This run uses the IHP SG13G2 PDK with a modified .lib file. The gates' delay, capacitance and power values were changed, so the results differ from those of the original IHP SG13G2. The other PDK files (.lef, .gds, wire RC) are unchanged.

[src/rtl/uart_cmd_sequencer.sv]
// Packet parser behind a UART receiver. It frames SYNC/ADDR/LEN/payload/CSUM, buffers the payload,
// checks the checksum and replays the payload as a burst of register writes.
module uart_cmd_sequencer #(
  parameter int         MAX_LEN        = 16,
  parameter int         TIMEOUT_CYCLES = 52090,
  parameter logic [7:0] SYNC_BYTE      = 8'hA5
) (
  input  logic       clk,
  input  logic       rst,
  input  logic [7:0] rx_data,
  input  logic       rx_valid,
  output logic       wr_en,
  output logic [7:0] wr_addr,
  output logic [7:0] wr_data,
  input  logic       wr_ready,
  output logic       busy,
  output logic       pkt_ok,
  output logic       err_csum,
  output logic       err_len,
  output logic       err_timeout,
  output logic       err_overrun
);

  localparam int            IW        = (MAX_LEN > 1) ? $clog2(MAX_LEN) : 1;
  localparam int            TW        = (TIMEOUT_CYCLES > 1) ? $clog2(TIMEOUT_CYCLES) : 1;
  localparam logic [8:0]    MAX_LEN_W = 9'(MAX_LEN);
  localparam logic [TW-1:0] TMO_LAST  = TW'(TIMEOUT_CYCLES - 1);

  typedef enum logic [2:0] {
    S_IDLE,
    S_ADDR,
    S_LEN,
    S_PAYLOAD,
    S_CSUM,
    S_WRITE
  } state_e;

  // state_q is the debug view of the parser; it is left un-renamed so checkers can bind to it.
  state_e        state_q, state_d;
  logic [7:0]    base_q, base_d;
  logic [7:0]    len_q, len_d;
  logic [7:0]    idx_q, idx_d;
  logic [7:0]    sum_q, sum_d;
  logic [TW-1:0] tmo_q, tmo_d;
  logic          wr_en_q, wr_en_d;
  logic [7:0]    wr_addr_q, wr_addr_d;
  logic [7:0]    wr_data_q, wr_data_d;
  logic          pkt_ok_q, pkt_ok_d;
  logic          err_csum_q, err_csum_d;
  logic          err_len_q, err_len_d;
  logic          err_timeout_q, err_timeout_d;
  logic          err_overrun_q, err_overrun_d;
  logic          pay_we;
  logic [7:0]    idx_nxt;

  logic [7:0] pay_q [0:(1<<IW)-1];

  assign idx_nxt = idx_q + 8'd1;

  // Write port: a write is offered while wr_en is high and completes on the first rising edge
  // where wr_ready is also high; wr_addr/wr_data never change while an offer is pending.
  always_comb begin
    state_d       = state_q;
    base_d        = base_q;
    len_d         = len_q;
    idx_d         = idx_q;
    sum_d         = sum_q;
    tmo_d         = tmo_q;
    wr_en_d       = wr_en_q;
    wr_addr_d     = wr_addr_q;
    wr_data_d     = wr_data_q;
    pkt_ok_d      = 1'b0;
    err_csum_d    = 1'b0;
    err_len_d     = 1'b0;
    err_timeout_d = 1'b0;
    err_overrun_d = 1'b0;
    pay_we        = 1'b0;

    case (state_q)
      S_IDLE: begin
        if (rx_valid && (rx_data == SYNC_BYTE)) state_d = S_ADDR;
      end
      S_ADDR: begin
        if (rx_valid) begin
          base_d  = rx_data;
          sum_d   = rx_data;
          state_d = S_LEN;
        end
      end
      S_LEN: begin
        if (rx_valid) begin
          if ((rx_data == 8'd0) || ({1'b0, rx_data} > MAX_LEN_W)) begin
            err_len_d = 1'b1;
            state_d   = S_IDLE;
          end else begin
            len_d   = rx_data;
            sum_d   = sum_q + rx_data;
            idx_d   = 8'd0;
            state_d = S_PAYLOAD;
          end
        end
      end
      S_PAYLOAD: begin
        if (rx_valid) begin
          pay_we = 1'b1;
          sum_d  = sum_q + rx_data;
          idx_d  = idx_nxt;
          if (idx_nxt == len_q) state_d = S_CSUM;
        end
      end
      S_CSUM: begin
        if (rx_valid) begin
          if (rx_data == sum_q) begin
            state_d   = S_WRITE;
            idx_d     = 8'd0;
            wr_en_d   = 1'b1;
            wr_addr_d = base_q;
            wr_data_d = pay_q[0];
          end else begin
            err_csum_d = 1'b1;
            state_d    = S_IDLE;
          end
        end
      end
      S_WRITE: begin
        if (rx_valid) err_overrun_d = 1'b1;
        if (wr_en_q && wr_ready) begin
          idx_d = idx_nxt;
          if (idx_nxt == len_q) begin
            wr_en_d  = 1'b0;
            pkt_ok_d = 1'b1;
            state_d  = S_IDLE;
          end else begin
            wr_addr_d = base_q + idx_nxt;
            wr_data_d = pay_q[idx_nxt[IW-1:0]];
          end
        end
      end
      default: state_d = S_IDLE;
    endcase

    // Inter-byte watchdog; an arriving byte always beats expiry in the same cycle.
    if ((state_q == S_ADDR) || (state_q == S_LEN) ||
        (state_q == S_PAYLOAD) || (state_q == S_CSUM)) begin
      if (rx_valid) begin
        tmo_d = '0;
      end else if (tmo_q == TMO_LAST) begin
        tmo_d         = '0;
        err_timeout_d = 1'b1;
        state_d       = S_IDLE;
      end else begin
        tmo_d = tmo_q + TW'(1);
      end
    end else begin
      tmo_d = '0;
    end
  end

  always_ff @(posedge clk or posedge rst) begin
    if (rst) begin
      state_q       <= S_IDLE;
      base_q        <= 8'd0;
      len_q         <= 8'd0;
      idx_q         <= 8'd0;
      sum_q         <= 8'd0;
      tmo_q         <= '0;
      wr_en_q       <= 1'b0;
      wr_addr_q     <= 8'd0;
      wr_data_q     <= 8'd0;
      pkt_ok_q      <= 1'b0;
      err_csum_q    <= 1'b0;
      err_len_q     <= 1'b0;
      err_timeout_q <= 1'b0;
      err_overrun_q <= 1'b0;
    end else begin
      state_q       <= state_d;
      base_q        <= base_d;
      len_q         <= len_d;
      idx_q         <= idx_d;
      sum_q         <= sum_d;
      tmo_q         <= tmo_d;
      wr_en_q       <= wr_en_d;
      wr_addr_q     <= wr_addr_d;
      wr_data_q     <= wr_data_d;
      pkt_ok_q      <= pkt_ok_d;
      err_csum_q    <= err_csum_d;
      err_len_q     <= err_len_d;
      err_timeout_q <= err_timeout_d;
      err_overrun_q <= err_overrun_d;
    end
  end

  // Payload storage carries no reset; its contents are only read after being written.
  always_ff @(posedge clk) begin
    if (pay_we) pay_q[idx_q[IW-1:0]] <= rx_data;
  end

  assign wr_en       = wr_en_q;
  assign wr_addr     = wr_addr_q;
  assign wr_data     = wr_data_q;
  assign busy        = (state_q != S_IDLE);
  assign pkt_ok      = pkt_ok_q;
  assign err_csum    = err_csum_q;
  assign err_len     = err_len_q;
  assign err_timeout = err_timeout_q;
  assign err_overrun = err_overrun_q;

endmodule
[config.mk]
export PLATFORM = ihp-sg13g2
export DESIGN_NAME = uart_cmd_sequencer
export DESIGN_NICKNAME = d
export VERILOG_FILES = /design/src/rtl/uart_cmd_sequencer.sv
export SDC_FILE = /design/constraint.sdc
export NUM_CORES = 1
export LEC_CHECK = 0
export BUFFER_PORTS_ARGS = -buffer_cell sg13g2_buf_2
export CORE_MARGIN = 20
export CORE_UTILIZATION = 50
export CTS_CLUSTER_SIZE = 4
export DETAILED_ROUTE_END_ITERATION = 12
export GPL_TIMING_DRIVEN = 0
export LIB_FILES = /design/modified/sg13g2_stdcell_typ_1p20V_25C.lib
export PLACE_DENSITY = 0.71
export SLEW_MARGIN = 20
export SYNTH_ARGS = -nofsm -noshare
export SYNTH_HDL_FRONTEND = slang
export SYNTH_SLANG_ARGS = --single-unit
[constraint.sdc]
create_clock -name clk -period 1.95 [get_ports clk]
set_input_delay 0.2925 -clock clk [delete_from_list [all_inputs] [get_ports clk]]
set_output_delay 0.2925 -clock clk [all_outputs]
set_load 0.01 [all_outputs]
[ihp-sg13g2_excerpts/config.mk]
# Some lines of ihp-sg13g2/config.mk
# The design's config.mk overrides what is set with ?=.
export DONT_USE_CELLS += \
sg13g2_lgcp_1 \
sg13g2_sighold \
sg13g2_slgcp_1 \
sg13g2_dfrbp_2
export CORE_MARGIN ?= 17.5
export PLACE_DENSITY ?= 0.65
export MIN_ROUTING_LAYER    ?= Metal2
export MAX_ROUTING_LAYER    ?= Metal5
[ihp-sg13g2_excerpts/tech.lef]
# Some lines of ihp-sg13g2/lef/sg13g2_tech.lef
LAYER Metal1
  TYPE ROUTING ;
  DIRECTION HORIZONTAL ;
  PITCH 0.42 ;
  WIDTH 0.16 ;
END Metal1
LAYER Metal2
  TYPE ROUTING ;
  DIRECTION VERTICAL ;
  PITCH 0.48 ;
  WIDTH 0.20 ;
END Metal2
LAYER Metal3
  TYPE ROUTING ;
  DIRECTION HORIZONTAL ;
  PITCH 0.42 ;
  WIDTH 0.20 ;
END Metal3
LAYER Metal4
  TYPE ROUTING ;
  DIRECTION VERTICAL ;
  PITCH 0.48 ;
  WIDTH 0.20 ;
END Metal4
LAYER Metal5
  TYPE ROUTING ;
  DIRECTION HORIZONTAL ;
  PITCH 0.42 ;
  WIDTH 0.20 ;
END Metal5
# Some lines of ihp-sg13g2/lef/sg13g2_stdcell.lef
SITE CoreSite
  CLASS CORE ;
  SIZE 0.48 BY 3.78 ;
END CoreSite
[ihp-sg13g2_excerpts/setRC.tcl]
# Some lines of ihp-sg13g2/setRC.tcl
# Resistance in kohm and capacitance in pF, per um of wire. Final timing uses extracted values instead.
set_layer_rc -layer Metal2 -resistance 2.53519E-03 -capacitance 1.69121E-04
set_layer_rc -layer Metal3 -resistance 1.54329E-03 -capacitance 1.82832E-04
set_layer_rc -layer Metal4 -resistance 6.31424E-04 -capacitance 1.66454E-04
set_layer_rc -layer Metal5 -resistance 6.84051E-04 -capacitance 8.57431E-05
set_wire_rc -signal -resistance 2.07259E-03 -capacitance 1.73072E-04
set_wire_rc -clock -resistance 2.48603E-03 -capacitance 1.44812E-04
[ihp-sg13g2_excerpts/modified/cells.lib]
/* modified .lib: these are not the original PDK's values */
/* Excerpt of the modified library that the flow read. Cells: for some kinds of gate, the type with
   the most instances after synthesis (run 1). Some cells of the worst setup path after layout (run
   1) are included. Delay tables are given for some arcs of that path, cut to the rows and columns
   near its slews and loads. Further tables are examples, with their first few index points only.
   Other cells, attributes and tables are omitted. */
/* /design/modified/sg13g2_stdcell_typ_1p20V_25C.lib (modified) */
library (sg13g2_stdcell_typ_1p20V_25C) {
  delay_model : table_lookup;
  capacitive_load_unit (1,pf);
  leakage_power_unit : "1pW";
  time_unit : "1ns";
  voltage_unit : "1V";
  nom_voltage : 1.2;
  power_lut_template (POWER_7x7ds1) {
    variable_1 : input_transition_time;
    variable_2 : total_output_net_capacitance;
  }
  lu_table_template (TIMING_DELAY_7x7ds1) {
    variable_1 : input_net_transition;
    variable_2 : total_output_net_capacitance;
  }
  power_lut_template (passive_POWER_7x1ds1) {
    variable_1 : input_transition_time;
  }
  cell (sg13g2_a21oi_1) {
    area : 9.072;
    cell_leakage_power : 152.254;
    pin (Y) {
      direction : "output";
      function : "!((A1*A2)+B1)";
      timing () {
        related_pin : "A2";
        timing_sense : negative_unate;
        timing_type : combinational;
        cell_rise (TIMING_DELAY_7x7ds1) {
          index_1 ("0.0186, 0.0966");
          index_2 ("0.001, 0.0234, 0.039");
          values ( \
            "0.0576928, 0.195774, 0.290638", \
            "0.0872807, 0.230619, 0.325631" \
          );
        }
      }
    }
    pin (A1) {
      direction : "input";
      capacitance : 0.00265225;
    }
    pin (A2) {
      direction : "input";
      capacitance : 0.00268355;
    }
    pin (B1) {
      direction : "input";
      capacitance : 0.0025329;
    }
  }
  cell (sg13g2_and2_1) {
    area : 9.072;
    cell_leakage_power : 255.955;
    pin (X) {
      direction : "output";
      function : "(A*B)";
      timing () {
        related_pin : "A";
        timing_sense : positive_unate;
        timing_type : combinational;
        cell_rise (TIMING_DELAY_7x7ds1) {
          index_1 ("0.0186, 0.0966");
          index_2 ("0.001, 0.0234, 0.039");
          values ( \
            "0.0470712, 0.0959082, 0.126937", \
            "0.0699259, 0.119454, 0.150429" \
          );
        }
      }
    }
    pin (A) {
      direction : "input";
      capacitance : 0.00200862;
    }
    pin (B) {
      direction : "input";
      capacitance : 0.00200353;
    }
  }
  cell (sg13g2_buf_1) {
    area : 7.2576;
    cell_leakage_power : 118.039;
    pin (X) {
      direction : "output";
      function : "A";
    }
    pin (A) {
      direction : "input";
      capacitance : 0.00194652;
    }
  }
  cell (sg13g2_buf_16) {
    area : 45.36;
    pin (X) {
      direction : "output";
      function : "A";
      timing () {
        related_pin : "A";
        timing_sense : positive_unate;
        timing_type : combinational;
        cell_rise (TIMING_DELAY_7x7ds1) {
          index_1 ("0.0186, 0.0966");
          index_2 ("0.001, 0.3744");
          values ( \
            "0.0604472, 0.140337", \
            "0.101099, 0.182278" \
          );
        }
      }
    }
    pin (A) {
      direction : "input";
      capacitance : 0.0146629;
    }
  }
  cell (sg13g2_buf_4) {
    area : 14.5152;
    pin (X) {
      direction : "output";
      function : "A";
      timing () {
        related_pin : "A";
        timing_sense : positive_unate;
        timing_type : combinational;
        cell_rise (TIMING_DELAY_7x7ds1) {
          index_1 ("0.0186, 0.0966, 0.174");
          index_2 ("0.001, 0.0936, 0.156");
          values ( \
            "0.0765317, 0.15819, 0.205734", \
            "0.121567, 0.204502, 0.251799", \
            "0.153435, 0.239041, 0.286155" \
          );
        }
      }
    }
    pin (A) {
      direction : "input";
      capacitance : 0.00318385;
    }
  }
  cell (sg13g2_dfrbpq_1) {
    area : 48.9888;
    cell_leakage_power : 428.833;
    pin (Q) {
      direction : "output";
      function : "IQ";
      timing () {
        related_pin : "CLK";
        timing_sense : non_unate;
        timing_type : rising_edge;
        cell_rise (TIMING_DELAY_7x7ds1) {
          index_1 ("0.0186, 0.0966");
          index_2 ("0.001, 0.0234");
          values ( \
            "0.134428, 0.190538", \
            "0.166739, 0.223344" \
          );
        }
      }
    }
    pin (CLK) {
      direction : "input";
      capacitance : 0.00279738;
      internal_power () {
        rise_power (passive_POWER_7x1ds1) {
          index_1 ("0.0186, 0.0966, 0.174");
          values ( \
            "0.00784323, 0.00756895, 0.0075877" \
          );
        }
      }
    }
    pin (D) {
      direction : "input";
      capacitance : 0.00143382;
    }
    pin (RESET_B) {
      direction : "input";
      capacitance : 0.00513753;
    }
    ff (IQ,IQN) {
      clear : "RESET_B'";
      clocked_on : "CLK";
      next_state : "D";
    }
  }
  cell (sg13g2_inv_1) {
    area : 5.4432;
    cell_leakage_power : 61.1131;
    pin (Y) {
      direction : "output";
      function : "!(A)";
      timing () {
        related_pin : "A";
        timing_sense : negative_unate;
        timing_type : combinational;
        cell_rise (TIMING_DELAY_7x7ds1) {
          index_1 ("0.0186, 0.0966");
          index_2 ("0.001, 0.0234, 0.039");
          values ( \
            "0.0232381, 0.0959335, 0.144795", \
            "0.0450117, 0.143938, 0.194746" \
          );
        }
      }
    }
    pin (A) {
      direction : "input";
      capacitance : 0.00243733;
    }
  }
  cell (sg13g2_mux2_1) {
    area : 18.144;
    cell_leakage_power : 381.825;
    pin (X) {
      direction : "output";
      function : "(!S*A0)+(S*A1)";
      internal_power () {
        related_pin : "S";
        rise_power (POWER_7x7ds1) {
          index_1 ("0.0186, 0.0966, 0.174");
          index_2 ("0.001, 0.0234");
          values ( \
            "0.0112552, 0.0117271", \
            "0.0111419, 0.0115899", \
            "0.0111032, 0.0114635" \
          );
        }
      }
    }
    pin (A0) {
      direction : "input";
      capacitance : 0.00230786;
    }
    pin (A1) {
      direction : "input";
      capacitance : 0.00239423;
    }
    pin (S) {
      direction : "input";
      capacitance : 0.00419176;
    }
  }
  cell (sg13g2_mux4_1) {
    area : 38.1024;
    pin (X) {
      direction : "output";
      function : "(A0*(!S0*!S1))+(A1*(S0*!S1))+(A2*(!S0*S1))+(A3*(S0*S1))";
      timing () {
        related_pin : "A1";
        timing_sense : positive_unate;
        timing_type : combinational;
        cell_fall (TIMING_DELAY_7x7ds1) {
          index_1 ("0.0186, 0.0966");
          index_2 ("0.001, 0.0234, 0.039");
          values ( \
            "0.11972, 0.178578, 0.207569", \
            "0.142329, 0.201236, 0.230542" \
          );
        }
      }
    }
    pin (A0) {
      direction : "input";
      capacitance : 0.00230939;
    }
    pin (A1) {
      direction : "input";
      capacitance : 0.00229058;
    }
    pin (A2) {
      direction : "input";
      capacitance : 0.00230827;
    }
    pin (A3) {
      direction : "input";
      capacitance : 0.00235953;
    }
    pin (S0) {
      direction : "input";
      capacitance : 0.00684649;
    }
    pin (S1) {
      direction : "input";
      capacitance : 0.00416498;
    }
  }
  cell (sg13g2_nand2_1) {
    area : 7.2576;
    cell_leakage_power : 71.4961;
    pin (Y) {
      direction : "output";
      function : "!(A*B)";
      timing () {
        related_pin : "A";
        timing_sense : negative_unate;
        timing_type : combinational;
        cell_rise (TIMING_DELAY_7x7ds1) {
          index_1 ("0.0186, 0.0966, 0.174");
          index_2 ("0.001, 0.0234");
          values ( \
            "0.0243083, 0.0929405", \
            "0.046765, 0.138579", \
            "0.0579719, 0.17474" \
          );
        }
      }
    }
    pin (A) {
      direction : "input";
      capacitance : 0.00242418;
    }
    pin (B) {
      direction : "input";
      capacitance : 0.00250162;
    }
  }
  cell (sg13g2_nor2_1) {
    area : 7.2576;
    cell_leakage_power : 73.8019;
    pin (Y) {
      direction : "output";
      function : "!(A+B)";
      timing () {
        related_pin : "A";
        timing_sense : negative_unate;
        timing_type : combinational;
        cell_rise (TIMING_DELAY_7x7ds1) {
          index_1 ("0.0186, 0.0966");
          index_2 ("0.001, 0.0234");
          values ( \
            "0.0398505, 0.164271", \
            "0.0623301, 0.193838" \
          );
        }
      }
    }
    pin (A) {
      direction : "input";
      capacitance : 0.00273661;
    }
    pin (B) {
      direction : "input";
      capacitance : 0.00262715;
    }
  }
  cell (sg13g2_o21ai_1) {
    area : 9.072;
    cell_leakage_power : 126.64;
    pin (Y) {
      direction : "output";
      function : "!((A1+A2)*B1)";
      timing () {
        related_pin : "A2";
        timing_sense : negative_unate;
        timing_type : combinational;
        cell_fall (TIMING_DELAY_7x7ds1) {
          index_1 ("0.174, 0.3294");
          index_2 ("0.001, 0.0234");
          values ( \
            "0.0715077, 0.187769", \
            "0.0857867, 0.231999" \
          );
        }
      }
      internal_power () {
        related_pin : "B1";
        rise_power (POWER_7x7ds1) {
          index_1 ("0.0186, 0.0966");
          index_2 ("0.001, 0.0234");
          values ( \
            "0.00150174, 0.00195714", \
            "0.00136574, 0.00174785" \
          );
        }
      }
    }
    pin (A1) {
      direction : "input";
      capacitance : 0.00343898;
    }
    pin (A2) {
      direction : "input";
      capacitance : 0.00340741;
    }
    pin (B1) {
      direction : "input";
      capacitance : 0.00327382;
    }
  }
  cell (sg13g2_or2_1) {
    area : 9.072;
    cell_leakage_power : 153.959;
    pin (X) {
      direction : "output";
      function : "(A+B)";
      timing () {
        related_pin : "A";
        timing_sense : positive_unate;
        timing_type : combinational;
        cell_rise (TIMING_DELAY_7x7ds1) {
          index_1 ("0.0186, 0.0966, 0.174");
          index_2 ("0.001, 0.0234");
          values ( \
            "0.0653854, 0.141916", \
            "0.108495, 0.185632", \
            "0.136297, 0.214442" \
          );
        }
      }
    }
    pin (A) {
      direction : "input";
      capacitance : 0.00278969;
    }
    pin (B) {
      direction : "input";
      capacitance : 0.00259575;
    }
  }
  cell (sg13g2_tiehi) {
    area : 7.2576;
    cell_leakage_power : 66.1954;
    pin (L_HI) {
      direction : "output";
      function : "1";
    }
  }
  cell (sg13g2_xnor2_1) {
    area : 14.5152;
    cell_leakage_power : 198.662;
    pin (Y) {
      direction : "output";
      function : "!(A^B)";
      timing () {
        related_pin : "A";
        timing_sense : non_unate;
        timing_type : combinational;
        cell_rise (TIMING_DELAY_7x7ds1) {
          index_1 ("0.0186, 0.0966");
          index_2 ("0.001, 0.0234, 0.039");
          values ( \
            "0.0429729, 0.147268, 0.218314", \
            "0.0647309, 0.172681, 0.244014" \
          );
        }
      }
    }
    pin (A) {
      direction : "input";
      capacitance : 0.00657749;
    }
    pin (B) {
      direction : "input";
      capacitance : 0.00595332;
    }
  }
}
The following results are with the modified .lib, not the original.
Yosys cells after proc, flatten, opt, wreduce, memory -nomap -nowiden. Memory sizes are Yosys's and may differ from the RTL's. Cells that the tools add are included.

Register bits after elaboration: 73. RAM bits: 128. Bits of input ports: 12. Output and inout port bits: 23. Logic and storage cells: 118. Memories: 1.

Memories: pay_q (depth 16, width 8, read ports 2, clocked after Yosys merged registers in 0, write ports 1, line 56) `logic [7:0] pay_q [0:(1<<IW)-1];`.

Add/subtract/negate cells: 4. Order comparisons: 1. Equal/unequal tests: 18. Muxes and demuxes: 61. Bitwise gates (word level): 1. Reductions and logical operators: 18.

Operators by type and width (number): two-way mux 8 bit (18); two-way mux 16 bit (3); two-way mux 3 bit (12); one-hot mux 8 bit (2 select lines) (2); one-hot mux 8 bit (4 select lines) (1); one-hot mux 8 bit (3 select lines) (1); two-way mux 1 bit (21); inequality test 2 bit (second input constant) (9); one-hot mux 3 bit (6 select lines) (1); adder 16 x 1 -> 16 bit (second input constant) (1); adder 8 bit (2); equality test 16 bit (second input constant) (1); equality test 8 bit (2); AND reduction 5 bit (3); adder 8 x 1 -> 8 bit (second input constant) (1); equality test 8 bit (second input constant) (1); greater-than comparator 8 x 5 -> 1 bit (second input constant) (1); zero test 8 bit (1); AND reduction 7 bit (1); equality test 3 x 2 -> 1 bit (second input constant) (2); equality test 3 bit (second input constant) (2); nonzero test 3 bit (2); logical OR 1 bit (4); nonzero test 4 bit (1); other kinds (9) (10).

Logic depth before layout (Yosys ltp). Gate-level depths: netlist (run 1).

Depth after elaboration: 8. Depth in mapped cells: 13. Mapped depth without buffers: 8.

Worst setup path before layout (run 1). OpenSTA, ideal clock, no wires.

Path kind: in2reg. From: input port rx_data[0]. To: register wr_addr_q[7] (netlist: wr_addr[7]). Setup time: 105 ps. Arrival: 1457 ps. Data required time: 1845 ps. Setup slack: 388 ps. Stages on the path: 10. Buffers on the path: 2. Cell sequence: buf_2 xnor2_1 nand4_1 nor3_2 o21ai_1 a21o_1 buf_4 or4_1 mux2_1 nand4_1.

Longest elaborated chain between the ends: 3.

RTL lines: from (decl) (line 10) `input logic [7:0] rx_data,`; equality test 8 bit (line 113) `if (rx_data == sum_q) begin`; inequality test 2 bit (no source line); AND reduction 5 bit (no source line); to (signal assigned) (line 183) `wr_addr_q <= wr_addr_d;`; to (decl) (line 46) `logic [7:0] wr_addr_q, wr_addr_d;`.

Every way passes these cells. A chain may end at the register's enable or synchronous reset.

Worst setup path in the final report (run 1).
From: register idx_q[0]. To: register wr_data_q[5] (netlist: wr_data[5]).

Longest elaborated chain between the ends: 5. Elaborated cells between the ends (all ways): 8.

RTL lines: from (decl) (line 42) `logic [7:0] idx_q, idx_d;`; from (signal assigned) (line 179) `idx_q <= idx_d;`; adder 8 x 1 -> 8 bit (*) (line 58) `assign idx_nxt = idx_q + 8'd1;`; memory read (16 x 8 bit); two-way mux 8 bit (line 129) `if (idx_nxt == len_q) begin`; two-way mux 8 bit (line 127) `if (wr_en_q && wr_ready) begin`; one-hot mux 8 bit (2 select lines) (line 79) `case (state_q)`; to (signal assigned) (line 184) `wr_data_q <= wr_data_d;`; to (decl) (line 47) `logic [7:0] wr_data_q, wr_data_d;`.

Every way passes the cells marked *; elsewhere a longest branch is shown, timed or not. The select of a mux whose other input is x is not followed.

Cells and area after synthesis (run 1), for the excerpt's cell types.
Cells by type: dfrbpq_1 (number 201, total area 9846.7 um2); mux2_1 (number 120, total area 2177.3 um2); o21ai_1 (number 95, total area 861.8 um2); nand2_1 (number 91, total area 660.4 um2); nor2_1 (number 70, total area 508.0 um2); buf_1 (number 65, total area 471.7 um2); mux4_1 (number 39, total area 1486.0 um2); a21oi_1 (number 39, total area 353.8 um2); xnor2_1 (number 29, total area 420.9 um2); inv_1 (number 26, total area 141.5 um2); and2_1 (number 20, total area 181.4 um2); buf_4 (number 9, total area 130.6 um2); or2_1 (number 5, total area 45.4 um2); buf_16 (number 1, total area 45.4 um2); tiehi (number 1, total area 7.3 um2); other types (19) (number 205, total area 2289.5 um2); all cells (number 1016, total area 19628.0 um2).

Slew, load and delay along the final worst setup path (run 1). Loads are pin plus wire capacitance. Wire resistance can move a delay away from a plain table lookup.

Path kind: reg2reg. Clock arrival at the launching flip-flop: 0.3376 ns.

Arcs: dfrbpq_1 (timing arc CLK to Q, transitions rise to rise, input wire delay 0.0000 ns, input slew 0.0242 ns, load capacitance 0.0078 pF, arc delay 0.1539 ns, output arrival 0.4915 ns); buf_8 (timing arc A to X, transitions rise to rise, input wire delay 0.0000 ns, input slew 0.0361 ns, load capacitance 0.0228 pF, arc delay 0.0787 ns, output arrival 0.5702 ns); buf_16 (timing arc A to X, transitions rise to rise, input wire delay 0.0001 ns, input slew 0.0271 ns, load capacitance 0.0214 pF, arc delay 0.0692 ns, output arrival 0.6396 ns); buf_2 (timing arc A to X, transitions rise to rise, input wire delay 0.0001 ns, input slew 0.0212 ns, load capacitance 0.0446 pF, arc delay 0.1334 ns, output arrival 0.7731 ns); buf_2 (timing arc A to X, transitions rise to rise, input wire delay 0.0014 ns, input slew 0.1075 ns, load capacitance 0.0237 pF, arc delay 0.1426 ns, output arrival 0.9171 ns); buf_2 (timing arc A to X, transitions rise to rise, input wire delay 0.0001 ns, input slew 0.0648 ns, load capacitance 0.0758 pF, arc delay 0.2040 ns, output arrival 1.1212 ns); buf_1 (timing arc A to X, transitions rise to rise, input wire delay 0.0018 ns, input slew 0.1730 ns, load capacitance 0.0371 pF, arc delay 0.2251 ns, output arrival 1.3481 ns); buf_4 (timing arc A to X, transitions rise to rise, input wire delay 0.0003 ns, input slew 0.1696 ns, load capacitance 0.0635 pF, arc delay 0.2088 ns, output arrival 1.5572 ns); mux4_1 (timing arc S1 to X, transitions rise to fall, input wire delay 0.0008 ns, input slew 0.0879 ns, load capacitance 0.0052 pF, arc delay 0.1130 ns, output arrival 1.6711 ns); mux4_1 (timing arc A1 to X, transitions fall to fall, input wire delay 0.0000 ns, input slew 0.0346 ns, load capacitance 0.0073 pF, arc delay 0.1408 ns, output arrival 1.8119 ns); a21oi_1 (timing arc A2 to Y, transitions fall to rise, input wire delay 0.0001 ns, input slew 0.0403 ns, load capacitance 0.0221 pF, arc delay 0.1971 ns, output arrival 2.0091 ns); o21ai_1 (timing arc A2 to Y, transitions rise to fall, input wire delay 0.0006 ns, input slew 0.2227 ns, load capacitance 0.0025 pF, arc delay 0.0842 ns, output arrival 2.0939 ns).

Arrival: 2.0939 ns. Data required time: 2.1793 ns. Setup slack: 0.0853 ns.

The following results are with the modified .lib, not the original.
==> run summary, run 1 <==
WL/cell = 30.8 um
Crit. End Element = flip-flop
DR pass1 iterations = 4
yosys warns = 1
DR iter-0 viols = 419
Site Rows = 51
DIE AREA = 0.0567 mm^2
DRT Metal2 WL = 20400 um
fin util = 63.8%
Max rail drop VDD = 10.5 mV
register area share after synthesis = 50.2%
unique cell type count in the Yosys netlist = 34
post-route ant nets = 0
I/O pin cnt = 35
min Tclk post-route = 1860 ps
Reg-to-Reg End = wr_data[5]
largest net degree at the start of global routing = 9
Vias/cell = 6.29
GRT Overall Usage = 9.36%
gpl congestion = 0.487
relative slew slack = 84.4%
setup ws final = 85.3 ps
actual slew at the worst max-slew pin = 392 ps
Yosys reg bits = 201
cells after synthesis = 1016
GRT overflow = 0
vias in the first global route = 8455
Final Hold Vio Count = 0
Setup WS pre-CTS = -474 ps
maxcap violations = 0
worst hold slack = 191 ps
Crit path required time = 2180 ps
Max Slew Vio Count = 0
clock sink count = 201
Port Buffers = 26
top sig layer = Metal5
Worst-Skew Late Latency = 350 ps
via count = 8315
worst-case clock buffer depth = 3
Design Power = 13.9 mW
Core Area = 0.0381 mm^2
post-DP HPWL = 29300 um
wire length on Metal3 = 18900 um
CTS buffer count = 60
ratio of total power to cell area = 572 mW/mm^2
final WL = 40700 um
WHS Path Cells = 3
Reg2Reg Setup Slack = 90 ps
Avg Synthesized Cell Area = 19.3 um^2
Die Y = 238 um
area added between synthesis and finish = 24.0%
max-fanout violation count = 0
launch point of the worst reg-to-reg path = idx_q[0]
share of cells above drive strength 1 = 13.5%
Worst setup SP type = flip-flop
Root Buffer = buf_8
Metal4 routed WL = 1360 um
first-pass GRT wire length = 61500 um
Fmax = 536 MHz
Worst Hold End = err_csum
initial antenna violation count = 0
FILL cells = 1765
Setup violations, final = 0
Well-Tap Cells = 0
Pleak = 1180 nW
Hold Path Class = in2reg
Nets = 1328
CTS tree = done
Clock Pin Slew Worst Setup and Hold Paths = 20 ps
unrepaired setup endpoints after global routing = no
Die Width = 238 um
DRC Markers = 0
reg2reg path depth = 11
# diodes = 0
Setup CP Type = reg2reg
Max H-tree Level = 3
Tcrit/Tclk final = 95.6%
Worst Path Arrival = 2090 ps
worst-path fanout max = 8
Setup TNS Final = 0 ps
Max Clock Skew = 15.1 ps
outcome = completed
critical hold path startpoint = rx_valid
mapped cell area = 0.0196 mm^2
Starting Density = 51.5%
sequential cells by signal (all words and copies together) (netlist names), 3 cells and up:
name     cells
pay_q      128
tmo_q       16
base_q       8
idx_q        8
len_q        8
sum_q        8
wr_addr      8
wr_data      8
state_q      3
cell families (layout without fill, tap and decap cells):
| family | count (synthesis) | in the layout | share of synthesized area (%) |
|---|---|---|---|
| AOI/OAI and AO/OA | 163 | 163 | 8.09 |
| DFF | 201 | 201 | 50.2 |
| muxes | 159 | 159 | 18.7 |
| buffers and inverters | 146 | 324 | 6.54 |
| and+or+nand+nor | 303 | 303 | 13.3 |
| other | 1 | 128 | 0.0370 |
| xor gates and xnor gates | 43 | 43 | 3.18 |
worst max-delay path, cell delays in order (launching register included):
cell and delay, ps:
dfrbpq_1 150, buf_8 80, buf_16 70, buf_2 130, buf_2 140, buf_2 200, buf_1 230, buf_4 210
mux4_1 110, mux4_1 140, a21oi_1 200, o21ai_1 80
area by class of cell:
type / instances / area [um^2] / share of cell area, %
inverters: 26 / 142 / 0.581
multi-input cells: 668 / 8530 / 35.0
clock inverters: 1 / 7.26 / 0.0298
clock buffers: 66 / 2770 / 11.4
flip-flops and latches: 201 / 9850 / 40.5
repair buffers: 113 / 989 / 4.06
tie cells: 128 / 929 / 3.82
plain buffers: 118 / 1130 / 4.66
cells in the mapped netlist:
cell / count / area [um^2]
buf_16: 1 / 45.4
a21oi_1: 39 / 354
nor2_1: 70 / 508
nand2b_1: 19 / 172
tiehi: 1 / 7.26
xor2_1: 14 / 203
nand2_1: 91 / 660
inv_1: 26 / 142
a221oi_1: 7 / 102
buf_8: 6 / 142
a22oi_1: 6 / 65.1
buf_1: 65 / 472
nand4_1: 15 / 163
nand3_1: 22 / 200
and3_1: 8 / 102
mux4_1: 39 / 1490
dfrbpq_1: 201 / 9850
nor3_1: 12 / 109
buf_4: 9 / 131
and4_1: 4 / 58.1
or4_1: 3 / 43.5
nand3b_1: 3 / 38.1
a21o_1: 15 / 191
nor4_1: 15 / 163
xnor2_1: 29 / 421
or2_1: 5 / 45.4
or3_1: 3 / 38.1
a21oi_2: 1 / 14.5
buf_2: 39 / 354
and2_1: 20 / 181
mux2_1: 120 / 2180
o21ai_1: 95 / 862
nor2b_1: 11 / 99.8
nor3_2: 2 / 32.7
power by group:
part | internal [mW] | switching (mW)
Combinational | 1.59 | 1.07
Sequential | 4.17 | 0.0498
Clock | 5.47 | 1.58
repair_timing:
item,4_1_cts,5_1_grt
hold buffers,0,0
setup buffers,4,4
pin swaps,3,7
setup endpoints to repair,17,74
resized for setup,28,15
cells in the final DEF, fill, tap and decap left out, types with 2 or more instances in the layout:
cell	instances
mux2_1	120
o21ai_1	95
a221oi_1	7
and3_1	8
nand3_1	22
nor3_1	12
and4_1	4
mux4_1	39
or3_1	3
buf_2	78
nor3_2	2
nand3b_1	3
nor2_1	69
or4_1	3
buf_8	20
tiehi	128
dfrbpq_1	201
a21oi_2	2
buf_4	13
or2_1	5
inv_1	26
a22oi_1	6
a21oi_1	38
nand4_1	15
buf_1	129
xnor2_1	29
xor2_1	14
buf_16	57
nand2b_1	19
nor4_1	13
nor2b_1	10
a21o_1	15
nand2_1	90
nor4_2	2
and2_1	20
per-stage QoR:
step,cells,cell area [um^2]
after floorplan,1143,20500
after global placement,1169,20800
after detailed placement,1248,21400
after CTS,1319,24300
after global routing,1321,24300
final,1321,24300
per-layer routing:
metal,up-vias,track usage [%]
Metal2,3880,22.3
Metal1,4222,-
Metal5,-,0
Metal3,211,15.7
Metal4,2,0.191
worst max path at each step:
stage	start	endpoint	slack [ps]	cells past startpoint
finish	idx_q[0]	wr_data[5]	90	11
global placement	rst	sum_q[5]	-570	2
global route	idx_q[0]	wr_data[2]	3	11
detailed placement	idx_q[0]	wr_data[6]	-470	11
CTS	idx_q[3]	wr_data[0]	20	17
floorplan	rst	base_q[0]	70	1
Note: power is estimated with default switching activity, not from simulation.
==> run 2, diff against run 1 <==
==> constraint.sdc (replaced) <==
create_clock -name clk -period 1.5 [get_ports clk]
set_input_delay 0.225 -clock clk [delete_from_list [all_inputs] [get_ports clk]]
set_output_delay 0.225 -clock clk [all_outputs]
set_load 0.01 [all_outputs]
The following results are with the modified .lib, not the original.
==> run summary, run 2 (same netlist as run 1, synthesis figures left out) <==
outcome = finished, violations left (was completed)
failing checks = negative setup slack
Setup TNS Final = -717 ps (was 0 ps)
post-DP HPWL = 28900 um (was 29300 um)
wire length on Metal3 = 19100 um (was 18900 um)
GRT overflow = 0 (unchanged)
relative slew slack = 86.2% (was 84.4%)
DR iter-0 viols = 495 (was 419)
DR pass1 iterations = 5 (was 4)
Critical Path End = wr_data[0] (was wr_data[5])
final WL = 41700 um (was 40700 um)
CTS tree = done (unchanged)
maxcap violations = 0 (unchanged)
launch point of the worst reg-to-reg path = idx_q[2] (was idx_q[0])
unrepaired setup endpoints after global routing = yes (was no)
clock sink count = 201 (unchanged)
first-pass GRT wire length = 63300 um (was 61500 um)
Pleak = 1140 nW (was 1180 nW)
gpl congestion = 0.487 (about the same)
actual slew at the worst max-slew pin = 346 ps (was 392 ps)
vias in the first global route = 8786 (was 8455)
WL/cell = 31.0 um (was 30.8 um)
Setup CP Type = reg2reg (unchanged)
# diodes = 0 (unchanged)
ratio of total power to cell area = 725 mW/mm^2 (was 572 mW/mm^2)
Fmax = 637 MHz (was 536 MHz)
Max rail drop VDD = 27.1 mV (was 10.5 mV)
Port Buffers = 26 (unchanged)
Clock Pin Slew Worst Setup and Hold Paths = 20 ps (about the same)
worst-path fanout max = 8 (unchanged)
Metal4 routed WL = 1470 um (was 1360 um)
Worst-Skew Late Latency = 340 ps (was 350 ps)
DIE AREA = 0.0567 mm^2 (unchanged)
area added between synthesis and finish = 28.4% (was 24.0%)
Hold Path Class = in2reg (unchanged)
GRT Overall Usage = 9.57% (was 9.36%)
setup ws final = -68.6 ps (was 85.3 ps)
top sig layer = Metal4 (was Metal5)
via count = 8456 (was 8315)
share of cells above drive strength 1 = 18.2% (was 13.5%)
Core Area = 0.0381 mm^2 (unchanged)
initial antenna violation count = 0 (unchanged)
Die Y = 238 um (unchanged)
Max H-tree Level = 3 (unchanged)
Crit. End Element = flip-flop (unchanged)
Crit path required time = 1720 ps (was 2180 ps)
most frequent cells in the layout = dfrbpq_1, tiehi, buf_1, mux2_1, o21ai_1 (was dfrbpq_1, buf_1, tiehi, mux2_1, o21ai_1)
Max Clock Skew = 10.6 ps (was 15.1 ps)
CTS buffer count = 60 (unchanged)
crit path launch = idx_q[2] (was idx_q[0])
Largest register FFs = 128 (unchanged)
largest net degree at the start of global routing = 9 (unchanged)
Final Hold Vio Count = 0 (unchanged)
DRC Markers = 0 (unchanged)
reg2reg path depth = 14 (was 11)
Max Slew Vio Count = 0 (unchanged)
post-route ant nets = 0 (unchanged)
Root Buffer = buf_8 (unchanged)
Tcrit/Tclk final = 105% (was 95.6%)
Reg2Reg Setup Slack = -70 ps (was 90 ps)
Starting Density = 51.5% (unchanged)
commonest non-fill, non-tap cell in the layout = dfrbpq_1 (unchanged)
max-fanout violation count = 0 (unchanged)
fin util = 66.1% (was 63.8%)
Well-Tap Cells = 0 (unchanged)
FILL cells = 1704 (was 1765)
Die Width = 238 um (unchanged)
Nets = 1349 (was 1328)
Vias/cell = 6.30 (was 6.29)
Setup violations, final = 19 (was 0)
Site Rows = 51 (unchanged)
Worst setup SP type = flip-flop (unchanged)
min Tclk post-route = 1570 ps (was 1860 ps)
Worst Path Arrival = 1790 ps (was 2090 ps)
DRT Metal2 WL = 21100 um (was 20400 um)
I/O pin cnt = 35 (unchanged)
worst-case clock buffer depth = 3 (unchanged)
Reg-to-Reg End = wr_data[0] (was wr_data[5])
[run 2: cell count changes in the layout (fill, tap and decap cells not counted), sizes merged]
cell | before | now
buf | 297 | 318
[run 2: cell type report]
| type | count | area, um^2 | share of cell area, % |
|---|---|---|---|
| Buffer | 96 | 1050 | 4.17 |
| Clock buffer | 66 | 2770 | 11.0 |
| Clock inverter | 1 | 7.26 | 0.0288 |
| Inverter | 26 | 161 | 0.641 |
| Multi-Input combinational cell | 668 | 8640 | 34.3 |
| Sequential cell | 201 | 9860 | 39.1 |
| Tie cell | 128 | 929 | 3.69 |
| Timing Repair Buffer | 156 | 1790 | 7.08 |
[run 2: worst min path at each step]
stage / cells after the start / to / start
5_1_grt: 3 / err_csum / rx_valid
2_1_floorplan: 1 / len_q[7] / len_q[7]
4_1_cts: 3 / err_csum / rx_valid
3_5_place_dp: 1 / len_q[7] / len_q[7]
3_3_place_gp: 1 / len_q[7] / len_q[7]
6_report: 3 / err_csum / rx_valid
[run 2: critical path: stages (launching register included)]
cell and delay, ps:
dfrbpq_2 160, buf_8 80, buf_16 80, buf_1 80, xnor2_1 80, mux2_1 130
o21ai_1 130, and4_1 150, a21o_1 130, buf_8 100, buf_16 80, buf_16 70
buf_16 70, buf_16 70, o21ai_1 50
[run 2: where the power goes]
group | internal (mW) | switching [mW]
logic | 2.21 | 1.33
registers | 5.44 | 0.171
clock network | 7.11 | 2.02
[run 2: per-layer routing]
layer / vias up / track usage (%)
Metal1: 4265 / -
Metal2: 3939 / 22.6
Metal3: 252 / 16.1
Metal4: 0 / 0.198
Metal5: - / 0
[run 2: metrics by stage]
step,instance area [um^2],hold slack [ps],total power [mW],worst slack [ps],std cells
finish,25200,80.3,18.3,-68.6,1342
global route,25200,49.6,18.7,-152,1342
CTS,25000,57.8,18.3,-34.8,1336
detailed placement,21400,231,8.85,-913,1246
global placement,20800,230,8.69,-311,1169
floorplan,20600,215,8.20,37.3,1143
[run 2: repair_timing]
item,4_1_cts,5_1_grt
setup buffers,36,19
gates resized for setup,133,50
setup endpoints to repair,167,163
hold buffers,0,0
pin swaps,36,34
==> run 3, diff against run 2 <==
==> constraint.sdc (replaced) <==
create_clock -name clk -period 1.5 [get_ports clk]
set_input_delay 0.15 -clock clk [delete_from_list [all_inputs] [get_ports clk]]
set_output_delay 0.15 -clock clk [all_outputs]
set_load 0.01 [all_outputs]
The following results are with the modified .lib, not the original.
==> run summary, run 3 (same netlist as run 1, synthesis figures left out) <==
outcome = finished, violations left (unchanged)
failing checks = negative setup slack (unchanged)
worst-case clock buffer depth = 3 (unchanged)
GRT overflow = 0 (unchanged)
clock sink count = 201 (unchanged)
first-pass GRT wire length = 63300 um (about the same)
Tcrit/Tclk final = 105% (about the same)
Final Hold Vio Count = 0 (unchanged)
setup ws final = -76.2 ps (was -68.6 ps)
Pleak = 1140 nW (about the same)
Setup CP Type = reg2reg (unchanged)
fin util = 66.0% (was 66.1%)
Max rail drop VDD = 11.9 mV (was 27.1 mV)
Setup TNS Final = -794 ps (was -717 ps)
relative slew slack = 86.1% (was 86.2%)
Critical Path End = wr_data[0] (unchanged)
post-DP HPWL = 28900 um (unchanged)
Port Buffers = 26 (unchanged)
via count = 8445 (was 8456)
maxcap violations = 0 (unchanged)
Max Slew Vio Count = 0 (unchanged)
Well-Tap Cells = 0 (unchanged)
CTS tree = done (unchanged)
FILL cells = 1702 (was 1704)
ratio of total power to cell area = 727 mW/mm^2 (was 725 mW/mm^2)
final WL = 41500 um (was 41700 um)
Max Clock Skew = 10.9 ps (was 10.6 ps)
worst hold slack = 115 ps (was 80.3 ps)
DR pass1 iterations = 4 (was 5)
Core Area = 0.0381 mm^2 (unchanged)
Reg2Reg Setup Slack = -80 ps (was -70 ps)
gpl congestion = 0.487 (unchanged)
launch point of the worst reg-to-reg path = idx_q[3] (was idx_q[2])
max-fanout violation count = 0 (unchanged)
min Tclk post-route = 1580 ps (was 1570 ps)
I/O pin cnt = 35 (unchanged)
CTS buffer count = 60 (unchanged)
CP peak stage delay = 190 ps (was 160 ps)
worst-path fanout max = 8 (unchanged)
multi-input logic area = 0.00862 mm^2 (was 0.00864 mm^2)
area added between synthesis and finish = 28.3% (was 28.4%)
Max H-tree Level = 3 (unchanged)
Worst Path Arrival = 1790 ps (about the same)
register area = 0.00986 mm^2 (about the same)
Site Rows = 51 (unchanged)
Largest register FFs = 128 (unchanged)
most frequent cells in the layout = dfrbpq_1, buf_1, tiehi, mux2_1, o21ai_1 (was dfrbpq_1, tiehi, buf_1, mux2_1, o21ai_1)
Vias/cell = 6.28 (was 6.30)
post-route ant nets = 0 (unchanged)
initial antenna violation count = 0 (unchanged)
Root Buffer = buf_8 (unchanged)
cell area after layout = 0.0252 mm^2 (about the same)
WL/cell = 30.9 um (was 31.0 um)
GRT Overall Usage = 9.57% (about the same)
Fmax = 634 MHz (was 637 MHz)
Hold Path Class = in2reg (unchanged)
Critical Path Most Common Cell = buf_16 (unchanged)
share of cells above drive strength 1 = 17.6% (was 18.2%)
unrepaired setup endpoints after global routing = yes (unchanged)
commonest non-fill, non-tap cell in the layout = dfrbpq_1 (unchanged)
Crit path required time = 1720 ps (about the same)
Nets = 1351 (was 1349)
Worst-Skew Late Latency = 340 ps (about the same)
DR iter-0 viols = 517 (was 495)
# diodes = 0 (unchanged)
Crit. End Element = flip-flop (unchanged)
Die Width = 238 um (unchanged)
actual slew at the worst max-slew pin = 348 ps (was 346 ps)
critical path's slowest cell = a221oi_1 (was dfrbpq_2)
crit path launch = idx_q[3] (was idx_q[2])
crit path cell chain = buf_8 > and4_2 > buf_16 > buf_8 > a221oi_1 > a21oi_1 > and4_1 > a21o_1 > buf_8 > buf_16 > buf_16 > buf_16 > buf_16 > o21ai_1 (was buf_8 > buf_16 > buf_1 > xnor2_1 > mux2_1 > o21ai_1 > and4_1 > a21o_1 > buf_8 > buf_16 > buf_16 > buf_16 > buf_16 > o21ai_1)
reg2reg path depth = 14 (unchanged)
largest net degree at the start of global routing = 9 (unchanged)
area post-placement = 0.0214 mm^2 (unchanged)
Clock Pin Slew Worst Setup and Hold Paths = 30 ps (was 20 ps)
Design Power = 18.3 mW (about the same)
Die Y = 238 um (unchanged)
Setup violations, final = 19 (unchanged)
Worst setup SP type = flip-flop (unchanged)
DRC Markers = 0 (unchanged)
Starting Density = 51.5% (unchanged)
vias in the first global route = 8793 (was 8786)
Reg-to-Reg End = wr_data[0] (unchanged)
DIE AREA = 0.0567 mm^2 (unchanged)
## run 3: worst min-delay path by stage
stage	slack [ps]	startpoint	to	depth (start not counted)
finish	110	rx_data[7]	base_q[7]	3
global route	100	wr_ready	pkt_ok	4
CTS	100	wr_ready	pkt_ok	4
detailed placement	230	len_q[7]	len_q[7]	1
global placement	230	len_q[7]	len_q[7]	1
floorplan	210	len_q[7]	len_q[7]	1
## run 3: per-stage QoR
stage | std cells | setup WS (ps)
final | 1344 | -76.2
after global routing | 1344 | -154
after CTS | 1337 | -34.8
after detailed placement | 1246 | -913
after global placement | 1169 | -311
after floorplan | 1143 | 37.3
## run 3: critical path, delay by kind of cell, from the launching register on
family | cells | cell delay [ps]
buffers and inverters | 8 | 650
AOI/OAI and AO/OA | 4 | 490
and+or+nand+nor | 2 | 160
DFF | 1 | 150
## run 3: timing repair
| item | CTS | global route |
|---|---|---|
| endpoints found under the hold margin | 1 | 0 |
| gates resized for setup | 133 | 37 |
| hold buffers | 1 | 0 |
| setup buffers | 36 | 18 |
| endpoints found under the setup margin | 167 | 163 |
| pin swaps | 36 | 26 |
## run 3: per-layer routing
layer | track usage [%] | up-vias | wire length [um]
Metal4 | 0.198 | 0 | 1300
Metal3 | 16.1 | 250 | 19100
Metal5 | 0 | - | 0
Metal2 | 22.6 | 3936 | 21200
Metal1 | - | 4259 | -
## run 3: final cells by class
class | count | share of cell area, %
Sequential cell | 201 | 39.2
Multi-Input combinational cell | 668 | 34.2
Clock buffer | 66 | 11.0
Timing Repair Buffer | 156 | 7.03
Buffer | 98 | 4.24
Tie cell | 128 | 3.69
Inverter | 26 | 0.613
Clock inverter | 1 | 0.0288
## run 3: report_power, final
part / internal (mW) / switching (mW) / total [mW]
registers: 5.44 / 0.165 / 5.60
clock network: 7.11 / 2.02 / 9.13
logic: 2.22 / 1.33 / 3.56
